$ cat src/rtl/serial_to_par4.sv
// serial_to_par4: serial-to-parallel deserializer.
// Collects one bit per sin_valid cycle, LSB first, and presents each completed
// WIDTH-bit word on pout along with a one-cycle pout_valid strobe.
//
// Parameters:
//   WIDTH       bits per word (2..16)
// Ports:
//   clk         system clock, rising edge
//   reset       synchronous, active-high reset
//   sin         serial data bit
//   sin_valid   sin carries a bit this cycle
//   clear       synchronous abort of the word in progress
//   pout        last completed word (bit0 = first bit received)
//   pout_valid  one-cycle pulse when pout updates
//   busy        1 while a partial word is held
//   all_ones    &pout. Registered only when ALL_ONES_FLAG_EN is defined,
//               otherwise tied to 0.
// Optional feature macro: ALL_ONES_FLAG_EN
module serial_to_par4 #(
  parameter int unsigned WIDTH = 4
) (
  input  logic             clk,
  input  logic             reset,
  input  logic             sin,
  input  logic             sin_valid,
  input  logic             clear,
  output logic [WIDTH-1:0] pout,
  output logic             pout_valid,
  output logic             busy,
  output logic             all_ones
);

  localparam int unsigned    CntW    = $clog2(WIDTH);
  localparam logic [CntW-1:0] LastCnt = CntW'(WIDTH - 1);

  typedef enum logic [0:0] {StIdle, StCollect} state_e;

  state_e           state_q;
  logic [CntW-1:0]  count_q;
  logic [WIDTH-1:0] shift_q;
  logic [WIDTH-1:0] pout_q;
  logic             pout_valid_q;
  logic             busy_q;

  logic [WIDTH-1:0] word_d;
  logic             last_bit;

  // Shift right with new bits entering at the MSB. After WIDTH accepted bits the
  // first one has reached bit0, which gives LSB-first ordering.
  always_comb begin
    word_d   = {sin, shift_q[WIDTH-1:1]};
    last_bit = (state_q == StCollect) && (count_q == LastCnt);
  end

  always_ff @(posedge clk) begin
    if (reset) begin
      state_q      <= StIdle;
      count_q      <= '0;
      shift_q      <= '0;
      pout_q       <= '0;
      pout_valid_q <= 1'b0;
      busy_q       <= 1'b0;
    end else begin
      pout_valid_q <= 1'b0;
      if (clear) begin
        // Clear overrides any bit arriving in the same cycle. pout is kept.
        state_q <= StIdle;
        count_q <= '0;
        busy_q  <= 1'b0;
      end else if (sin_valid) begin
        shift_q <= word_d;
        if (last_bit) begin
          state_q      <= StIdle;
          count_q      <= '0;
          busy_q       <= 1'b0;
          pout_q       <= word_d;
          pout_valid_q <= 1'b1;
        end else begin
          state_q <= StCollect;
          count_q <= count_q + CntW'(1);
          busy_q  <= 1'b1;
        end
      end
    end
  end

  assign pout       = pout_q;
  assign pout_valid = pout_valid_q;
  assign busy       = busy_q;

`ifdef ALL_ONES_FLAG_EN
  logic all_ones_q;

  always_ff @(posedge clk) begin
    if (reset) begin
      all_ones_q <= 1'b0;
    end else if (sin_valid && !clear && last_bit) begin
      all_ones_q <= &word_d;
    end
  end

  assign all_ones = all_ones_q;
`else
  assign all_ones = 1'b0;
`endif

endmodule

$ cat config.mk
export PLATFORM = ihp-sg13g2
export DESIGN_NAME = serial_to_par4
export DESIGN_NICKNAME = d
export VERILOG_FILES = /design/src/rtl/serial_to_par4.sv
export SDC_FILE = /design/constraint.sdc
export NUM_CORES = 1
export LEC_CHECK = 0
export BUFFER_PORTS_ARGS = -buffer_cell sg13g2_buf_2
export CAP_MARGIN = 0
export CORE_AREA = 18 18 81 84
export CTS_BUF_LIST = sg13g2_buf_8
export CTS_CLUSTER_SIZE = 8
export DETAILED_ROUTE_END_ITERATION = 12
export DIE_AREA = 0 0 99 102
export PLACE_DENSITY_LB_ADDON = 0.08
export SYNTH_ARGS = -nofsm -noshare
export SYNTH_HDL_FRONTEND = slang
export SYNTH_SLANG_ARGS = --single-unit
$ cat constraint.sdc
create_clock -name clk -period 0.8 [get_ports clk]
set_input_delay 0.12 -clock clk [delete_from_list [all_inputs] [get_ports clk]]
set_output_delay 0.12 -clock clk [all_outputs]
set_load 0.01 [all_outputs]
======== Yosys cells after proc, flatten, opt, wreduce, memory -nomap -nowiden ========
Index checks and enable logic that the tools add are counted.
storage, ports and cells
  register bits after elaboration ......... 12
  latch bits .............................. 0
  RAM bits ................................ 0
  bits in read-only memories .............. 0
  output and inout port bits .............. 7
  word-level logic and storage cells ...... 17
  memories ................................ 0
cells by class
  $add $sub $neg .......................... 1
  $mul .................................... 0
  div/mod/pow operators ................... 0
  magnitude comparators ................... 0
  equality and inequality tests ........... 1
  shift-type cells ........................ 0
  mux-type cells .......................... 3
  bitwise logic cells ..................... 2
  reductions and logical operators ........ 5
operator list
  cell                                          count
  AND reduction 3 bit                           1
  OR reduction 3 bit                            1
  adder 2 x 1 -> 2 bit (second input constant)  1
  equality test 2 bit (second input constant)   1
  two-way mux 1 bit                             2
  two-way mux 2 bit                             1
  inverter 1 bit                                2
  AND reduction 2 bit                           1
  OR reduction 2 bit                            1
  logical AND 1 bit                             1

======== Logic depth before layout (Yosys ltp) ========
Gate-level depths: netlist of run 1.
  depth after elaboration ................. 3
  depth in mapped cells ................... 3
  mapped depth without buffers ............ 3

======== Least setup slack after synthesis of run 1 ========
No wires, ideal clock.
  kind .................................... reg-to-reg
  start ................................... register, netlist name busy
  end ..................................... register pout_q[0] (netlist: pout[0])
  setup time .............................. 122 ps
  arrival time ............................ 693 ps
  required time ........................... 678 ps
  path slack .............................. -14 ps
  stages on the path, launching flop included .. 4
  clock period less this slack ............ 814 ps
  cell sequence ........................... dfrbpq_1 > nand4_1 > nor2_2 > mux2_1
RTL lines
  element               line  source
  end signal, assigned  76    pout_q <= word_d;
  end, declared         41    logic [WIDTH-1:0] pout_q;

======== Worst setup path after layout of run 1 ========
  start ................................... register count_q[1]
  end ..................................... register pout_q[0] (netlist: pout[0])
on the way
  word-level cells in the longest chain between the ends .. 3
ends and longest elaborated chain
  element                               line  source
  start, declared                       39    logic [CntW-1:0] count_q;
  start signal, assigned                80    count_q <= count_q + CntW'(1);
  equality test 2 bit                   52    last_bit = (state_q == StCollect) && (count_q == LastCnt);
  logical AND 1 bit                     52
  AND reduction 3 bit (no source line)  -
Every way passes these cells.
A chain may end at the register's enable or synchronous reset.

==> results of run 1 <==
## synthesized netlist by cell type
master | instances | area, sq um
sg13g2_nor3_1 | 1 | 9.072
sg13g2_and2_1 | 2 | 18.14
sg13g2_nor2b_1 | 12 | 108.9
sg13g2_nor2_1 | 1 | 7.258
sg13g2_tiehi | 1 | 7.258
sg13g2_o21ai_1 | 1 | 9.072
sg13g2_dfrbpq_1 | 11 | 538.9
sg13g2_xnor2_1 | 1 | 14.52
sg13g2_xor2_1 | 1 | 14.52
sg13g2_buf_1 | 2 | 14.52
sg13g2_mux2_1 | 7 | 127.0
sg13g2_nand4_1 | 1 | 10.89
sg13g2_nand2_1 | 1 | 7.258
sg13g2_tielo | 1 | 7.258
sg13g2_nor2_2 | 1 | 10.89
sg13g2_nand2b_1 | 1 | 9.072
## per-stage QoR
stage	cells	setup WS [ns]	area, sq um	utilization	hold slack (ns)
2_1_floorplan	55	0.007168	988.8	-	0.1781
5_1_grt	76	-0.04852	1207	0.3009	0.1689
3_3_place_gp	72	-0.01095	1130	0.2819	0.2997
3_5_place_dp	72	-0.01583	1130	0.2819	0.2997
6_report	76	0.01596	1207	0.3009	0.1588
4_1_cts	76	0.004867	1207	0.3009	0.1645
## sequential cells by signal (all words and copies together) (netlist names)
| signal | cells |
|---|---|
| busy | 1 |
| shift_q | 3 |
| pout_valid | 1 |
| pout | 4 |
| count_q | 2 |
## worst min-delay path by stage
stage / startpoint / end / slack (ns) / cells past startpoint
after floorplan: clear / pout_valid / 0.18 / 1
after global placement: reset / shift_q[3] / 0.30 / 2
after detailed placement: reset / shift_q[3] / 0.30 / 2
after CTS: reset / shift_q[3] / 0.16 / 2
after global routing: reset / shift_q[3] / 0.17 / 2
final: reset / shift_q[3] / 0.16 / 2
## routing by layer
layer,routed length (um),GRT usage,vias up
Metal1,-,-,204
Metal2,731,0.04937,134
Metal3,619,0.03419,0
Metal4,0,0,0
Metal5,0,0,-
## layout by cell type, fill, tap and decap left out, types with 2 or more instances in the layout
| cell type | netlist | final |
|---|---|---|
| sg13g2_and2_1 | 2 | 2 |
| sg13g2_tiehi | 1 | 11 |
| sg13g2_dfrbpq_1 | 11 | 10 |
| sg13g2_buf_1 | 2 | 9 |
| sg13g2_buf_8 | 0 | 3 |
| sg13g2_buf_2 | 0 | 10 |
| sg13g2_nor2b_1 | 12 | 12 |
| sg13g2_mux2_1 | 7 | 7 |
## critical path, delay by kind of cell, from the launching register on
family,cells,cell delay [ns]
flip-flops,1,0.18
multiplexers,1,0.19
AND/OR/NAND/NOR,2,0.31
## logic make-up (layout without fill, tap and decap cells)
logic type      count (synthesis)  in the layout  share of synthesized area
other cells                     2             12                    0.01587
compound gates                  1              1                   0.009921
simple gates                   20             20                     0.1984
buf+inv                         2             23                    0.01587
xor+xnor                        2              2                    0.03175
flops                          11             11                     0.5893
mux                             7              7                     0.1389
## what timing repair did
action                                  in CTS  in global routing
pin swaps                                    2                  0
setup buffers                                0                  0
endpoints found under the setup margin       3                  4
## final cells by class
type,instances,area share
Sequential cell,11,0.4481
Multi-Input combinational cell,30,0.2872
Timing Repair Buffer,19,0.1293
Tie cell,12,0.07218
Clock buffer,3,0.05865
Clock inverter,1,0.004511
## power by group through the flow
| stage | Sequential, mW | Clock (mW) | Combinational, mW |
|---|---|---|---|
| after floorplan | 0.767 | 0 | 0.0301 |
| after global placement | 0.766 | 0 | 0.0535 |
| after detailed placement | 0.766 | 0 | 0.0533 |
| after CTS | 0.759 | 0.428 | 0.0537 |
| after global routing | 0.759 | 0.457 | 0.0602 |
| final | 0.759 | 0.417 | 0.0531 |
==> impl_metrics.env, run 1 <==
export IMPL_run_status="complete, no violations"
export IMPL_start_kind="register"
export IMPL_floorplan_core_area_sq_um=4010
export IMPL_worst_slew_pin_transition_ns=0.1345
export IMPL_final_antenna_net_count=0
export IMPL_critPathRequiredTime_ns=0.81
export IMPL_power_frac_clock=0.339
export IMPL_report_final_hold_viol_count=0
export IMPL_placement_rows=17
export IMPL_synthesis_area_sq_um=914.5
export IMPL_drtIter0Drc=10
export IMPL_setup_tns_ns=0
export IMPL_min_path_type="input pin to register"
export IMPL_routed_wirelength_um=1350
export IMPL_max_freq_mhz=1275
export IMPL_insertedDiodeCount=0
export IMPL_floorplan_tapcells=0
export IMPL_width_of_the_die_um=99
export IMPL_clkTransAtPathRegs_ns=0.03
export IMPL_timing_critical_path_cells="nand4_1 -> nor2_2 -> mux2_1"
export IMPL_powerDensity_nw_per_um2=1019
export IMPL_detail_route_vias_per_cell=4.447
export IMPL_worst_setup_path_startpoint="count_q[1]"
export IMPL_timing_rr_start="count_q[1]"
export IMPL_layout_min_cycle_time_ns=0.7840
export IMPL_drt_pre_antenna_iters=4
export IMPL_synth_lib_cells_used_distinct=16
export IMPL_cts_htree_levels=1
export IMPL_final_setup_skew_ns=0.0008676
export IMPL_headroom_to_the_max_slew_limit=0.9463
export IMPL_number_of_max_fanout_violations_in_the_final_report=0
export IMPL_io_buffers=10
export IMPL_r2r_cells=3
export IMPL_full_die_area_sq_um=10100
export IMPL_multiInputGateArea_sq_um=346.6
export IMPL_power_static_leakage_nw=177.1
export IMPL_ff_latch_area_sq_um=540.7
export IMPL_die_extent_in_y_um=102
export IMPL_worst_setup_endpoint="pout[0]"
export IMPL_power_ir_vdd_worst_uv=1990
export IMPL_fill_cells=285
export IMPL_global_route_wire_length_before_repair_um=2052
export IMPL_cts_root_to_sink_buffers=2
export IMPL_numCtsBuffers=3
export IMPL_postCtsHoldBufs=0
export IMPL_worst_ep_arrival_time_ns=0.79
export IMPL_total_switching_power_mw=0.1671
export IMPL_switching_share=0.1358
export IMPL_root_buffer="sg13g2_buf_8"
export IMPL_combinationalPowerShare=0.043
export IMPL_maxCapViolations=0
export IMPL_flow_area_growth_from_synthesis_pct=31.94
export IMPL_reg2reg_slack_ns=0.02
export IMPL_reg2reg_to="pout[0]"
export IMPL_routed_wire_length_per_instance_um=17.76
export IMPL_grt_setup_unrepaired="yes"
export IMPL_antenna_violations_before_repair=0
export IMPL_internal_power_mw=1.063
export IMPL_crit_slowest_cell="sg13g2_mux2_1"
export IMPL_drive_above_1_share=0.1974
export IMPL_vias=338
export IMPL_critical_path_endpoint_type="register"
export IMPL_critical_path_max_fanout=4
export IMPL_overall_routing_resource_usage=0.02055
export IMPL_numClockSinks=11
export IMPL_gr_total_overflow=0
export IMPL_floorplan_io_pins=12
export IMPL_pwr_share_seq=0.617
export IMPL_via_count_of_the_first_global_routing_pass=373
export IMPL_totalPowerFinal_mw=1.230
export IMPL_syn_instance_count=45
export IMPL_timing_final_setup_violations=0
export IMPL_post_cts_resized_instances=0
export IMPL_avgSynthCellArea_sq_um=20.32
export IMPL_grt_start_max_net_pins=8
export IMPL_critical_path_max_stage_delay_ns=0.19
export IMPL_timing_final_crit_share=0.9800
export IMPL_ys_seq_elements=11
export IMPL_seq_area_frac_synth=0.5893
export IMPL_start_util=0.2281
export IMPL_cts_tree="built"
export IMPL_clk_insertion_delay_late_ns=0.12
export IMPL_drv_slew=0
export IMPL_nNetsFinal=82
export IMPL_gp_congestion=0.4395
export IMPL_timing_worst_setup_path_type="register to register"
export IMPL_drc=0
export IMPL_yosysWarningCount=1
export IMPL_hpwl_um=1100
(Power assumes the default switching activity.)
==> inputs of run 2 (changes only) <==
BUFFER_PORTS_ARGS = -buffer_cell sg13g2_buf_4   (was -buffer_cell sg13g2_buf_2)
==> run 2 against run 1 <==
Effect of this change: sequential share of layout area shrank 2.0 points; largest cell class unchanged; global-route usage is essentially flat; clock power about the same; largest power group unchanged; total power up 0.27%; setup slack got worse by 0.013 ns; register-to-register slack about the same.
==> impl_metrics.env, run 2 (same netlist as run 1, synthesis figures left out) <==
export IMPL_r2r_cells=3
export IMPL_die_extent_in_y_um=102
export IMPL_cts_htree_levels=1
export IMPL_root_buffer="sg13g2_buf_8"
export IMPL_setup_ws_ns=0.003295
export IMPL_clkTransAtPathRegs_ns=0.03
export IMPL_floorplan_tapcells=0
export IMPL_width_of_the_die_um=99
export IMPL_timing_rr_start="count_q[0]"
export IMPL_worst_slew_pin_transition_ns=0.1439
export IMPL_critical_path_depth=3
export IMPL_via_count_of_the_first_global_routing_pass=373
export IMPL_drt_pre_antenna_iters=3
export IMPL_start_util=0.2281
export IMPL_drv_slew=0
export IMPL_reg2reg_slack_ns=0.003
export IMPL_cts_root_to_sink_buffers=2
export IMPL_drive_above_1_share=0.2105
export IMPL_critical_path_max_stage_delay_ns=0.18
export IMPL_full_die_area_sq_um=10100
export IMPL_report_final_hold_viol_count=0
export IMPL_worst_ep_arrival_time_ns=0.80
export IMPL_clk_insertion_delay_late_ns=0.12
export IMPL_timing_final_crit_share=0.9959
export IMPL_timing_worst_setup_path_type="register to register"
export IMPL_headroom_to_the_max_slew_limit=0.9426
export IMPL_final_cell_mix="sg13g2_nor2b_1 (12), sg13g2_tiehi (11), sg13g2_dfrbpq_1 (10), sg13g2_buf_4 (10), sg13g2_buf_1 (8)"
export IMPL_vias=346
export IMPL_power_ir_vdd_worst_uv=2625
export IMPL_layout_min_cycle_time_ns=0.7967
export IMPL_run_status="complete, no violations"
export IMPL_critical_path_endpoint_type="register"
export IMPL_detail_route_vias_per_cell=4.553
export IMPL_critical_path_max_fanout=4
export IMPL_timing_critical_path_cells="nand4_1 -> nor2_2 -> mux2_1"
export IMPL_hpwl_um=1056
export IMPL_drc=0
export IMPL_floorplan_core_area_sq_um=4010
export IMPL_flow_area_growth_from_synthesis_pct=38.09
export IMPL_layout_commonest_cell="sg13g2_nor2b_1"
export IMPL_final_antenna_net_count=0
export IMPL_fill_cells=279
export IMPL_global_route_wire_length_before_repair_um=2102
export IMPL_cts_tree="built"
export IMPL_grt_setup_unrepaired="yes"
export IMPL_power_static_leakage_nw=176.1
export IMPL_numClockSinks=11
export IMPL_final_setup_skew_ns=0.0004308
export IMPL_timing_final_setup_violations=0
export IMPL_timing_hold_worst_start="clear"
export IMPL_worstHoldEndpoint="pout_valid"
export IMPL_antenna_violations_before_repair=0
export IMPL_number_of_max_fanout_violations_in_the_final_report=0
export IMPL_drtIter0Drc=17
export IMPL_timing_critical_path_max_delay_family="simple AND/OR/NAND/NOR gates"
export IMPL_reg2reg_to="pout[3]"
export IMPL_worstPathBufferInverterCount=0
export IMPL_setup_tns_ns=0
export IMPL_start_kind="register"
export IMPL_routed_wirelength_um=1317
export IMPL_gr_total_overflow=0
export IMPL_numCtsBuffers=3
export IMPL_placement_rows=17
export IMPL_maxCapViolations=0
export IMPL_nNetsFinal=82
export IMPL_floorplan_io_pins=12
export IMPL_routed_wire_length_per_instance_um=17.33
export IMPL_overall_routing_resource_usage=0.02076
export IMPL_grt_start_max_net_pins=8
export IMPL_largest_register_ffs=4
export IMPL_min_path_type="input pin to register"
export IMPL_crit_slowest_cell="sg13g2_dfrbpq_1"
export IMPL_io_buffers=10
export IMPL_critPathRequiredTime_ns=0.81
export IMPL_max_freq_mhz=1255
export IMPL_min_path_cells=2
export IMPL_postCtsHoldBufs=0
export IMPL_dp_slack_ns=-0.01012
export IMPL_insertedDiodeCount=0
export IMPL_powerDensity_nw_per_um2=976.6
export IMPL_gp_congestion=0.4393
## run 2: layout make-up
| type | count | area (sq um) | area share |
|---|---|---|---|
| clock inverters | 1 | 5.443 | 0.004310 |
| multi-input cells | 30 | 346.6 | 0.2744 |
| repair buffers | 19 | 212.3 | 0.1681 |
| tie cells | 12 | 87.09 | 0.06897 |
| clock buffers | 3 | 70.76 | 0.05603 |
| flip-flops and latches | 11 | 540.7 | 0.4282 |
## run 2: power breakdown
part	internal, mW	switching [mW]
clock	0.280	0.135
sequential	0.757	0.00297
combinational	0.0319	0.0268
total	1.07	0.165
## run 2: worst max-delay path by stage
stage                from       to  slack (ns)
2_1_floorplan  count_q[0]  pout[0]       0.007
3_3_place_gp    sin_valid  pout[0]       -0.02
3_5_place_dp    sin_valid  pout[3]       -0.01
4_1_cts              busy  pout[0]       0.002
5_1_grt        count_q[0]  pout[1]       -0.05
6_report       count_q[0]  pout[3]       0.003
## run 2: repair_timing
action	4_1_cts	5_1_grt
endpoints found under the setup margin	4	4
pin swaps	1	0
setup buffers	1	0
gates resized for setup	0	0
## run 2: per-stage QoR
step | total power [mW] | instance area, sq um | util | hold WS, ns | instances
after global routing | 1.277 | 1263 | 0.3149 | 0.1419 | 76
after CTS | 1.249 | 1263 | 0.3149 | 0.1381 | 76
after detailed placement | 0.8238 | 1179 | 0.2941 | 0.2722 | 71
after floorplan | 0.7967 | 988.8 | - | 0.1781 | 55
after global placement | 0.8248 | 1179 | 0.2941 | 0.2757 | 71
final | 1.233 | 1263 | 0.3149 | 0.1425 | 76
## run 2: metal layers
layer	global-route usage	wire, um	up-vias
Metal1	-	-	204
Metal2	0.04984	693	142
Metal3	0.03456	624	0
Metal4	0	0	0
Metal5	0	0	-
==> inputs of run 3 (changes only) <==
clock period = 1 ns   (was 0.8 ns; I/O delays follow)
==> run 3 against run 2 <==
Effect of this change: die area is the same; routed wire length is 1.6% lower; sequential power is 20% lower; core utilization is 1.4 points lower; final cell count shrank 9.2%; count of clock-buffer cells in the layout unchanged; clock power shrank 20%; non-clock buffer count shrank 7; total power decreased by 20%; hold slack better by 0.030 ns; critical path depth is the same; critical path type unchanged; largest power group unchanged.
==> impl_metrics.env, run 3 (same netlist as run 1, synthesis figures left out) <==
export IMPL_run_status="complete, no violations"
export IMPL_placement_rows=17
export IMPL_width_of_the_die_um=99
export IMPL_drv_slew=0
export IMPL_fin_cells=69
export IMPL_grt_setup_unrepaired="no"
export IMPL_flow_area_growth_from_synthesis_pct=32.14
export IMPL_timing_rr_start="busy"
export IMPL_critPathRequiredTime_ns=1.01
export IMPL_timing_final_crit_share=0.8352
export IMPL_timing_final_setup_violations=0
export IMPL_detail_route_vias_per_cell=4.957
export IMPL_drt_pre_antenna_iters=4
export IMPL_placed_cells=65
export IMPL_nNetsFinal=75
export IMPL_maxCapViolations=0
export IMPL_headroom_to_the_max_slew_limit=0.9448
export IMPL_drtIter0Drc=25
export IMPL_full_die_area_sq_um=10100
export IMPL_report_final_hold_viol_count=0
export IMPL_postCtsHoldBufs=0
export IMPL_die_extent_in_y_um=102
export IMPL_worstHoldEndpoint="pout_valid"
export IMPL_routed_wire_length_per_instance_um=18.78
export IMPL_overall_routing_resource_usage=0.02107
export IMPL_critical_path_max_fanout=4
export IMPL_min_path_type="input pin to register"
export IMPL_reg2reg_to="pout[0]"
export IMPL_power_static_leakage_nw=179.5
export IMPL_via_count_of_the_first_global_routing_pass=371
export IMPL_numClockSinks=11
export IMPL_clk_insertion_delay_late_ns=0.12
export IMPL_final_setup_skew_ns=0.001511
export IMPL_floorplan_io_pins=12
export IMPL_final_cell_mix="sg13g2_nor2b_1 (12), sg13g2_dfrbpq_1 (11), sg13g2_tiehi (11)"
export IMPL_powerDensity_nw_per_um2=813.4
export IMPL_insertedDiodeCount=0
export IMPL_cts_htree_levels=1
export IMPL_numCtsBuffers=3
export IMPL_floorplan_core_area_sq_um=4010
export IMPL_start_util=0.2281
export IMPL_vias=342
export IMPL_min_path_cells=2
export IMPL_drc=0
export IMPL_final_antenna_net_count=0
export IMPL_antenna_violations_before_repair=0
export IMPL_routed_wirelength_um=1296
export IMPL_worst_ep_arrival_time_ns=0.84
export IMPL_hpwl_um=1036
export IMPL_floorplan_tapcells=0
export IMPL_gp_congestion=0.4454
export IMPL_cts_root_to_sink_buffers=2
export IMPL_setup_tns_ns=0
export IMPL_worst_slew_pin_transition_ns=0.1385
export IMPL_post_cts_resized_instances=0
export IMPL_drive_above_1_share=0.2029
export IMPL_critical_path_endpoint_type="register"
export IMPL_timing_hold_worst_start="clear"
export IMPL_reg2reg_slack_ns=0.16
export IMPL_timing_worst_setup_path_type="register to register"
export IMPL_root_buffer="sg13g2_buf_8"
export IMPL_layout_commonest_cell="sg13g2_nor2b_1"
export IMPL_number_of_max_fanout_violations_in_the_final_report=0
export IMPL_max_freq_mhz=1197
export IMPL_power_ir_vdd_worst_uv=2214
export IMPL_clkTransAtPathRegs_ns=0.03
export IMPL_gr_total_overflow=0
export IMPL_start_kind="register"
export IMPL_global_route_wire_length_before_repair_um=2188
export IMPL_layout_min_cycle_time_ns=0.8352
export IMPL_postCtsSetupRepairBufs=0
export IMPL_cts_tree="built"
export IMPL_r2r_cells=3
export IMPL_io_buffers=10
export IMPL_grt_start_max_net_pins=8
export IMPL_largest_register_ffs=4
==> run 3: report_power, final <==
part | switching, mW | internal (mW)
clock network | 0.110 | 0.224
registers | 0.00338 | 0.605
logic | 0.0193 | 0.0215
total | 0.133 | 0.850
==> run 3: worst max path at each step <==
| stage | startpoint | to | slack, ns | cells after the start |
|---|---|---|---|---|
| floorplan | busy | pout[0] | 0.19 | 3 |
| global placement | sin_valid | pout[0] | 0.16 | 4 |
| detailed placement | sin_valid | pout[0] | 0.15 | 4 |
| CTS | count_q[0] | pout[0] | 0.16 | 3 |
| global route | count_q[0] | pout[0] | 0.09 | 3 |
| finish | busy | pout[0] | 0.16 | 3 |
==> run 3: layer usage <==
layer | track usage | part of all wire | up-vias | routed length [um]
Metal3 | 0.03753 | 0.51 | 5 | 662
Metal5 | 0 | 0 | - | 0
Metal1 | - | - | 190 | -
Metal4 | 0 | 0.022 | 0 | 28
Metal2 | 0.04748 | 0.47 | 147 | 605
==> run 3: final cells by class <==
| cell class | count | area [sq um] |
|---|---|---|
| fillers | 280 | 2801 |
| flip-flops and latches | 11 | 538.9 |
| repair buffers | 12 | 159.7 |
| multi-input cells | 30 | 346.6 |
| clock inverters | 1 | 5.443 |
| clock buffers | 3 | 70.76 |
| tie cells | 12 | 87.09 |
==> run 3: worst max-delay path: stages (launching register included) <==
cell and delay [ns]:
sg13g2_dfrbpq_1 0.20, sg13g2_nand4_1 0.17, sg13g2_nor2_2 0.16, sg13g2_mux2_1 0.19
==> run 3: per-stage QoR <==
stage	total power [mW]	util	area [sq um]	setup slack (ns)	hold WS (ns)
global placement	0.6542	0.2824	1132	0.1560	0.3079
detailed placement	0.6533	0.2824	1132	0.1523	0.3019
CTS	0.9918	0.3014	1208	0.1571	0.1678
floorplan	0.6367	-	987.0	0.1856	0.2081
global route	1.016	0.3014	1208	0.08585	0.1741
finish	0.9829	0.3014	1208	0.1648	0.1726
